<file path="src/rtl/stream_merger.sv">
// stream_merger: round-robin merge of two operand streams (A, B) onto one tagged output bus.
// Define STREAM_MERGER_STATS_EN to add the saturating a_grants/b_grants counters.
module stream_merger #(
    parameter int WIDTH = 4,
    parameter int CNT_W = 8
) (
    input  logic             clk,
    input  logic             rst_n,
    input  logic             a_valid,
    input  logic [WIDTH-1:0] a_data,
    output logic             a_ready,
    input  logic             b_valid,
    input  logic [WIDTH-1:0] b_data,
    output logic             b_ready,
    output logic             out_valid,
    output logic [WIDTH-1:0] out_data,
    output logic             out_select,
    input  logic             out_ready
`ifdef STREAM_MERGER_STATS_EN
    ,
    output logic [CNT_W-1:0] a_grants,
    output logic [CNT_W-1:0] b_grants
`endif
);

    logic             a_full_p0;
    logic             b_full_p0;
    logic [WIDTH-1:0] a_hold_p0;
    logic [WIDTH-1:0] b_hold_p0;
    logic             last_a;
    logic             load;
    logic             grant_a;
    logic             grant_b;

    assign a_ready = ~a_full_p0;
    assign b_ready = ~b_full_p0;
    assign load    = ~out_valid | out_ready;

    // last_a resets to 0 (B last), so A wins the first tie.
    assign grant_a = load & a_full_p0 & (~b_full_p0 | ~last_a);
    assign grant_b = load & b_full_p0 & (~a_full_p0 | last_a);

    // Stage p0: input holding registers
    always_ff @(posedge clk) begin
        if (a_valid & a_ready) a_hold_p0 <= a_data;
        if (b_valid & b_ready) b_hold_p0 <= b_data;
    end

    always_ff @(posedge clk or negedge rst_n) begin
        if (!rst_n) begin
            a_full_p0 <= 1'b0;
            b_full_p0 <= 1'b0;
        end else begin
            if (a_valid & a_ready)  a_full_p0 <= 1'b1;
            else if (grant_a)       a_full_p0 <= 1'b0;
            if (b_valid & b_ready)  b_full_p0 <= 1'b1;
            else if (grant_b)       b_full_p0 <= 1'b0;
        end
    end

    // Stage p1: output register and arbitration history
    always_ff @(posedge clk or negedge rst_n) begin
        if (!rst_n) begin
            out_valid  <= 1'b0;
            out_data   <= '0;
            out_select <= 1'b0;
            last_a     <= 1'b0;
        end else if (load) begin
            out_valid <= grant_a | grant_b;
            if (grant_a) begin
                out_data   <= a_hold_p0;
                out_select <= 1'b1;
                last_a     <= 1'b1;
            end else if (grant_b) begin
                out_data   <= b_hold_p0;
                out_select <= 1'b0;
                last_a     <= 1'b0;
            end
        end
    end

`ifdef STREAM_MERGER_STATS_EN
    function automatic logic [CNT_W-1:0] sat_inc(input logic [CNT_W-1:0] v);
        return (&v) ? v : v + CNT_W'(1);
    endfunction

    always_ff @(posedge clk or negedge rst_n) begin
        if (!rst_n) begin
            a_grants <= '0;
            b_grants <= '0;
        end else begin
            if (grant_a) a_grants <= sat_inc(a_grants);
            if (grant_b) b_grants <= sat_inc(b_grants);
        end
    end
`endif

endmodule
</file>
<file path="config.mk">
export PLATFORM = asap7
export DESIGN_NAME = stream_merger
export DESIGN_NICKNAME = d
export VERILOG_FILES = /design/src/rtl/stream_merger.sv
export SDC_FILE = /design/constraint.sdc
export NUM_CORES = 1
export LEC_CHECK = 0
export ABC_AREA = 1
export BUFFER_PORTS_ARGS = -buffer_cell BUFx2_ASAP7_75t_R
export CORE_MARGIN = 1.2
export CORE_UTILIZATION = 52
export CORNER = TC
export CTS_BUF_LIST = BUFx16f_ASAP7_75t_R
export DETAILED_ROUTE_END_ITERATION = 7
export PLACE_DENSITY_LB_ADDON = 0.2
export SLEW_MARGIN = 40
export SYNTH_ARGS = -nofsm -noshare
export SYNTH_HDL_FRONTEND = slang
export SYNTH_SLANG_ARGS = --single-unit
</file>
<file path="constraint.sdc">
# times in ps, capacitances in fF
create_clock -name clk -period 246 [get_ports clk]
set_input_delay 49.2 -clock clk [delete_from_list [all_inputs] [get_ports clk]]
set_output_delay 49.2 -clock clk [all_outputs]
set_load 10 [all_outputs]
</file>
==> out/metrics.cfg, run 1 <==
[hold_path]
hold_class=in -> async

[detailed_routing]
route.m4.wl_microns=12
drc=0
wl_per_cell_microns=1.26
via_per_inst=5.17
num_vias=719
drt-m2-wl_microns=70
drt-initial-drc-count=5
wl_m3_microns=83
ant_nets=0
routed_wl_microns=175
drtPass1Iterations=2

[floorplan]
dieHeight_microns=7.03
initial_core_util_pct=56.8
die_area_sq_um=49.4
core_area_sq_um=19.6
ioPinCount=21
rows=16
die_w_microns=7.03

[pwr]
vdd_ir_drop_max_mv=13.2
p_leak_nw=10.3
power_density_nw_per_um2=38600

[finish]
final_cell_mix=BUFx2 (20), AO21x1 (9)
mostFrequentLayoutCell=BUFx2
area_growth_pct=34.4
drive_gt1_share_pct=33.6
fin_nets=122
insertedDiodeCount=0
utilization_pct=76.4
stdcell_area_sq_um=15.0

[synthesis]
yosysWarnings=1
ys_seq_area_share_pct=48.2
synth_cell_type_count=16
synth_seq_cells=16
syn_inst=75
postSynthAreaPerCell_sq_um=0.149
netlist_area_sq_um=11.1

[timing]
fin_crit_ps=226
slew_violations=0
worst_pin_slew_ps=88.6
tns_ps=0
hold_violations=0
clock_skew_ps=1.49
rsz0062_at_grt=no
setup_viol=0
fin_crit_sh_pct=91.9
relSlewSlack_pct=72.3
max_freq_mhz=4430

[clock_tree]
clk_pin_slew_ps=9
cts-root-buf=BUFx16f
cts.sinks=16
cts_tree=done
postCtsSetupBuffers=0
clk_path_buf_depth=2
clk_latency_ps=36
htree_levels=1
cts_hold_buffers=0
numCtsBuffers=3
cts_resized=0

[placed_design]
gp_congestion=0.469
portBuffers=20
hpwlAfterDp_microns=145
post_dp_cell_area_sq_um=14.0

[worst_setup_path]
endpoint_kind=register
cp_max_fo=6
start_kind=register
cp_data_required_time_ps=262
critical_path_arrival_ps=242
crit_type=reg -> reg

[grt]
grt_overflow=0
grt_pass1_wl_microns=303
grt_max_degree=10
grtUsageTotal_pct=4.92
grt_pass1_vias=685

[job]
cap_violations=0

[status]
status=finished clean

[critical path, stage by stage (launching register included)]
cell         delay, ps
DFFASRHQNx1         77
INVx2               19
OAI21x1             16
AOI21x1             46
OAI21x1             32
NAND2x2             15
[sequential cells by signal (all words and copies together) (netlist names)]
name	count
a_full_p0	1
a_hold_p0	4
b_full_p0	1
b_hold_p0	4
out_data	4
out_select	1
out_valid	1
[per-layer routing]
metal / up-vias / GRT usage (%) / share of wire (%)
M7: - / 0 / 0
M6: 0 / 0 / 0
M2: 376 / 10.3 / 40
M4: 13 / 2.69 / 6.9
M5: 0 / 2.50 / 4.6
M3: 32 / 8.87 / 47
M1: 298 / - / -
[layout make-up]
| class | count | area, sq um |
|---|---|---|
| well taps | 32 | 0.933 |
| multi-input cells | 48 | 5.22 |
| clock buffers | 3 | 0.962 |
| repair buffers | 22 | 1.63 |
| flip-flops and latches | 16 | 5.37 |
| tie cells | 8 | 0.350 |
| fillers | 92 | 4.62 |
| inverters | 10 | 0.510 |
[where the power goes]
part           switching (W)  leakage, nW  internal, W
Clock              0.0000298         1.53    0.0000842
Sequential         0.0000330         3.23     0.000142
Combinational       0.000195         5.55    0.0000936
[cell families after synthesis]
family	synth area share (%)
buffers and inverters	4.58
AO/OA/AOI/OAI	22.0
flip-flops	48.2
other	0.393
AND/OR/NAND/NOR	24.9
[worst paths after layout]
check / start / to / slack [ps] / cells past startpoint
worst max register to register: a_full_p0 / out_data[2] / 20 / 5
worst min register to register: out_select / out_select / 67 / 1
worst min-delay path: rst_n / out_valid / 12 / 1
worst max-delay path: a_full_p0 / out_data[2] / 20 / 5
min in group clk: a_data[3] / a_hold_p0[3] / 36 / 2
max in group asynchronous: rst_n / out_data[3] / 223 / 1
[stage by stage]
stage	worst slack [ps]	total power (W)	cells	hold WS, ps
floorplan	-38.1	0.000418	82	28.0
global placement	22.2	0.000463	136	49.4
detailed placement	20.3	0.000467	136	49.8
CTS	20.7	0.000582	139	13.2
global route	10.9	0.000599	139	12.5
finish	20.0	0.000578	139	11.9
[synth_stat cells, drive strengths merged]
library cell	n	area, sq um
NOR2	9	0.846
OAI21	7	0.816
INV	10	0.510
OA22	1	0.146
AND2	2	0.175
NAND2	10	1.11
DFFHQN	8	2.33
AO21	9	0.787
DFFASRHQN	8	3.03
AOI21	6	0.700
TIEHI	1	0.0437
NOR3	4	0.642
Power figures use the tool's default switching activity.
==> run 2: changes to the inputs <==
- CORE_UTILIZATION: 52 -> 56
- clock period: 246 -> 290 ps (I/O delays scaled with it)
==> out/metrics.cfg, run 2 (synthesized netlist as in run 1, its figures left out) <==
[status]
status=finished clean

[floorplan]
die_w_microns=6.86  ; -2.4%
ioPinCount=21  ; unchanged
die_area_sq_um=47.0  ; -4.8%
core_area_sq_um=17.7  ; -9.6%
dieHeight_microns=6.86  ; -2.4%
initial_core_util_pct=62.9  ; +6.0 points
rows=15  ; -1

[finish]
stdcell_area_sq_um=14.8  ; -1.2%
fin_nets=120  ; -1.6%
insertedDiodeCount=0  ; unchanged
seqCellArea_sq_um=5.37  ; unchanged
largestRegisters=a_hold_p0 (4), b_hold_p0 (4), out_data (4)
final_cell_mix=BUFx2 (20), AO21x1 (9)
mostFrequentLayoutCell=BUFx2
utilization_pct=83.5  ; +7.1 points
drive_gt1_share_pct=33.0  ; -0.63 points
area_growth_pct=32.9
fillers=89  ; -3.3%
multi_input_area_sq_um=5.22  ; unchanged

[timing]
hold_violations=0  ; unchanged
relSlewSlack_pct=72.8  ; +0.54 points
rsz0062_at_grt=no
fin_crit_ps=250  ; +23.7 ps
setup_viol=0  ; unchanged
clock_skew_ps=1.27  ; -0.223 ps
slew_violations=0  ; unchanged
fin_crit_sh_pct=86.1  ; -5.8 points
hold_ws_ps=20.4  ; +8.51 ps
tns_ps=0  ; unchanged
max_freq_mhz=4010  ; -9.5%
worst_pin_slew_ps=86.9  ; -1.72 ps

[worst_setup_path]
cp_max_fo=6  ; unchanged
crit_type=reg -> reg
cp_data_required_time_ps=307  ; +45 ps
cp_slowest_cell=DFFASRHQNx1
endpoint_kind=register
critical_path_arrival_ps=267  ; +25 ps
start_kind=register
cp_cell_sequence=OAI21x1 > AOI21x1 > INVx4 > NAND2x1 > NAND2x2
slowest_delay_ps=73  ; -5 ps
r2r_cells=5  ; unchanged

[clock_tree]
cts_resized=0  ; unchanged
postCtsSetupBuffers=0  ; unchanged
cts.sinks=16  ; unchanged
cts-root-buf=BUFx16f
clk_pin_slew_ps=9  ; about the same
cts_tree=done
clk_latency_ps=36  ; about the same
cts_hold_buffers=0  ; unchanged
numCtsBuffers=3  ; unchanged
clk_path_buf_depth=2  ; unchanged
htree_levels=1  ; unchanged

[job]
cap_violations=0  ; unchanged

[grt]
grtUsageTotal_pct=5.64  ; +0.72 points
grt_overflow=0  ; unchanged
grt_pass1_wl_microns=343  ; +13%
grt_pass1_vias=758  ; +11%
grt_max_degree=10  ; unchanged

[placed_design]
portBuffers=20  ; unchanged
gp_congestion=0.478  ; +1.9%
post_dp_cell_area_sq_um=13.8  ; -1.7%
hpwlAfterDp_microns=149  ; +2.9%

[pwr]
p_leak_nw=10.2  ; -1.6%
vdd_ir_drop_max_mv=10.9  ; -17%
power_density_nw_per_um2=33200  ; -14%

[hold_path]
hold_class=in -> async

[detailed_routing]
num_vias=729  ; +1.4%
routed_wl_microns=199  ; +14%
via_per_inst=5.36  ; +3.6%
drt-initial-drc-count=17  ; +12
ant_nets=0  ; unchanged
wl_per_cell_microns=1.46  ; +16%
drtPass1Iterations=3  ; +1
drc=0  ; unchanged

[run 2: cell types whose count changed in the layout (fill, tap and decap cells not counted)]
cell	delta
BUFx3	-2
INVx2	+1
[run 2: stage by stage]
stage	worst slack, ps	total power, W	cells
finish	40.4	0.000491	136
global route	30.4	0.000506	136
CTS	38.6	0.000492	136
detailed placement	38.8	0.000390	132
global placement	41.7	0.000386	132
floorplan	2.78	0.000354	82
[run 2: path summary, 6_finish.rpt]
path                             from            to  slack, ps
hold reg to reg            out_select    out_select         67
setup / recovery           out_select   out_data[0]         40
setup reg to reg           out_select   out_data[0]         40
min in group clk            a_data[3]  a_hold_p0[3]         44
max in group asynchronous       rst_n    out_select        258
hold / removal                  rst_n     a_full_p0         20
[run 2: area by class of cell]
type	count	share of cell area (%)
Sequential cell	16	36.3
Multi-Input combinational cell	48	35.3
Timing Repair Buffer	20	9.85
Clock buffer	3	6.50
Tap cell	30	5.91
Inverter	10	3.45
Tie cell	8	2.36
Clock inverter	1	0.394
[run 2: where the power goes]
part / leakage (nW) / switching [W] / internal [W]
registers: 3.23 / 0.0000299 / 0.000121
logic: 5.34 / 0.000166 / 0.0000737
clock network: 1.59 / 0.0000277 / 0.0000724
total: 10.2 / 0.000224 / 0.000267
[run 2: metal layers]
layer / track usage (%) / vias up / wire, microns / part of all wire (%)
M4: 3.00 / 14 / 13 / 6.5
M7: 0 / - / 0 / 0
M5: 2.46 / 0 / 12 / 6.0
M6: 0 / 0 / 0 / 0
M2: 11.9 / 384 / 76 / 38
M1: - / 295 / - / -
M3: 10.4 / 36 / 96 / 48
[run 2: critical path: cells and delay by family (launching register included)]
family	cells	cell delay, ps
AND/OR/NAND/NOR	2	32
buffers and inverters	1	25
flip-flops	1	73
AO/OA/AOI/OAI	2	100
==> run 3: changes to the inputs <==
- CORE_MARGIN: 1.2 -> 2
- CORE_UTILIZATION: 56 -> 47
- clock period: 290 -> 226 ps (I/O delays scaled with it)
==> out/metrics.cfg, run 3 (synthesized netlist as in run 1, its figures left out) <==
[timing]
clock_skew_ps=1.22  ; -0.0531 ps
setup_slack_ps=6.76  ; -33.6 ps
fin_crit_ps=219  ; -30.4 ps
fin_crit_sh_pct=97.0  ; +11 points
rsz0062_at_grt=no
slew_violations=0  ; unchanged
setup_viol=0  ; unchanged
hold_ws_ps=8.69  ; -11.7 ps
max_freq_mhz=4560  ; +14%
hold_violations=0  ; unchanged
relSlewSlack_pct=74.1  ; +1.2 points
worst_pin_slew_ps=82.9  ; -3.97 ps

[finish]
insertedDiodeCount=0  ; unchanged
seqCellArea_sq_um=5.37  ; unchanged
multi_input_area_sq_um=5.22  ; unchanged
final_cell_mix=BUFx2 (20), AO21x1 (9), BUFx3 (9)
stdcell_count=148  ; +8.8%
drive_gt1_share_pct=37.7  ; +4.7 points
fillers=116  ; +30%
largestRegisters=a_hold_p0 (4), b_hold_p0 (4), out_data (4)
mostFrequentLayoutCell=BUFx2
fin_nets=129  ; +7.5%
area_growth_pct=40.4

[placed_design]
portBuffers=20  ; unchanged
gp_congestion=0.501  ; +4.9%
hpwlAfterDp_microns=170  ; +14%
place_inst=142  ; +7.6%
place_ws_ps=7.07  ; -31.8 ps

[pwr]
total_power_w=0.000659  ; +34%
clkPwrFrac_pct=18.8  ; -1.6 points
p_switching_w=0.000289  ; +29%
switching_share_pct=43.8  ; -1.9 points
power_frac_comb_pct=52.5  ; +3.6 points
power_density_nw_per_um2=42100  ; +27%
seqPwrFrac_pct=28.7  ; -2.0 points
vdd_ir_drop_max_mv=15.0  ; +37%
p_leak_nw=11.1  ; +8.8%
intPower_w=0.000371  ; +39%

[clock_tree]
numCtsBuffers=3  ; unchanged
cts.sinks=16  ; unchanged
cts_tree=done
cts-root-buf=BUFx16f
htree_levels=1  ; unchanged
cts_hold_buffers=0  ; unchanged
clk_path_buf_depth=2  ; unchanged
cts_resized=0  ; unchanged
clk_latency_ps=36  ; about the same
clk_pin_slew_ps=9  ; about the same

[grt]
grt_pass1_wl_microns=347  ; +1.2%
grtUsageTotal_pct=3.47  ; -2.2 points
grt_max_degree=10  ; unchanged
grt_overflow=0  ; unchanged
grt_pass1_vias=758  ; unchanged

[status]
status=finished clean

[detailed_routing]
num_vias=740  ; +1.5%
ant_nets=0  ; unchanged
via_per_inst=5.00  ; -6.7%
drt-initial-drc-count=14  ; -3
drc=0  ; unchanged
routed_wl_microns=208  ; +4.5%
drtPass1Iterations=2  ; -1
wl_per_cell_microns=1.41  ; -4.0%

[worst_setup_path]
crit_type=reg -> reg
cp_slowest_cell=DFFASRHQNx1
crit_family=flip-flops
rr_startpoint=out_select
start_kind=register
critical_path_arrival_ps=236  ; -31 ps
crit_start=out_select
rr_endpoint=out_data[2]
cp_cell_sequence=BUFx3 > OAI21x1 > AOI21x1 > INVx4 > NAND2x1 > NAND2x2
cp_max_fo=6  ; unchanged
cp_data_required_time_ps=242  ; -65 ps
crit_buf_inv=2  ; +1
endpoint_kind=register
r2r_cells=6  ; +1
r2r_slack_ps=7  ; -34 ps
slowest_delay_ps=65  ; -8 ps

[floorplan]
ioPinCount=21  ; unchanged
die_area_sq_um=78.6  ; +67%
dieHeight_microns=8.87  ; +29%
rows=17  ; +2
core_area_sq_um=22.1  ; +25%
die_w_microns=8.87  ; +29%
initial_core_util_pct=50.5  ; -12 points

[job]
cap_violations=0  ; unchanged

[hold_path]
hold_class=in -> async

[run 3: repair_timing]
item,4_1_cts,5_1_grt
setup buffers,2,1
pin swaps,0,0
setup endpoints to repair,1,4
gates cloned,0,0
[run 3: worst max path at each step]
| stage | to | slack (ps) | cells after the start |
|---|---|---|---|
| 4_1_cts | out_data[0] | 6 | 6 |
| 5_1_grt | out_data[0] | 0.3 | 6 |
| 3_5_place_dp | out_data[0] | 7 | 6 |
| 2_1_floorplan | out_data[0] | -58 | 5 |
| 6_report | out_data[2] | 7 | 6 |
| 3_3_place_gp | out_data[0] | 10 | 6 |
[run 3: power groups by stage]
stage / registers, W / logic [W] / clock network (W)
finish: 0.000189 / 0.000346 / 0.000124
global route: 0.000191 / 0.000360 / 0.000128
CTS: 0.000190 / 0.000344 / 0.000125
detailed placement: 0.000193 / 0.000332 / 0
global placement: 0.000192 / 0.000329 / 0
floorplan: 0.000211 / 0.000243 / 0
[run 3: worst reg2reg max path: stages, from the launching register on]
cell,delay [ps]
DFFASRHQNx1,65
BUFx3,28
OAI21x1,17
AOI21x1,36
INVx4,24
NAND2x1,17
NAND2x2,14
[run 3: layer usage]
layer	vias to the layer above	GRT usage (%)	wire length, microns
M1	312	-	-
M2	385	6.31	80
M3	30	6.81	95
M4	13	2.08	18
M5	0	1.85	14
M6	0	0	0
M7	-	0	0
[run 3: through the flow]
| stage | util [%] | area, sq um | TNS, ps |
|---|---|---|---|
| after floorplan | - | 11.4 | -327 |
| after global placement | 65.4 | 14.4 | 0 |
| after detailed placement | 65.4 | 14.4 | 0 |
| after CTS | 70.5 | 15.6 | 0 |
| after global routing | 70.9 | 15.6 | 0 |
| final | 70.9 | 15.6 | 0 |
[run 3: area by class of cell]
class	instances	area share, %
clock buffers	3	6.15
flip-flops and latches	16	34.3
inverters	10	3.26
repair buffers	29	14.4
multi-input cells	48	33.4
well taps	34	6.34
tie cells	8	2.24
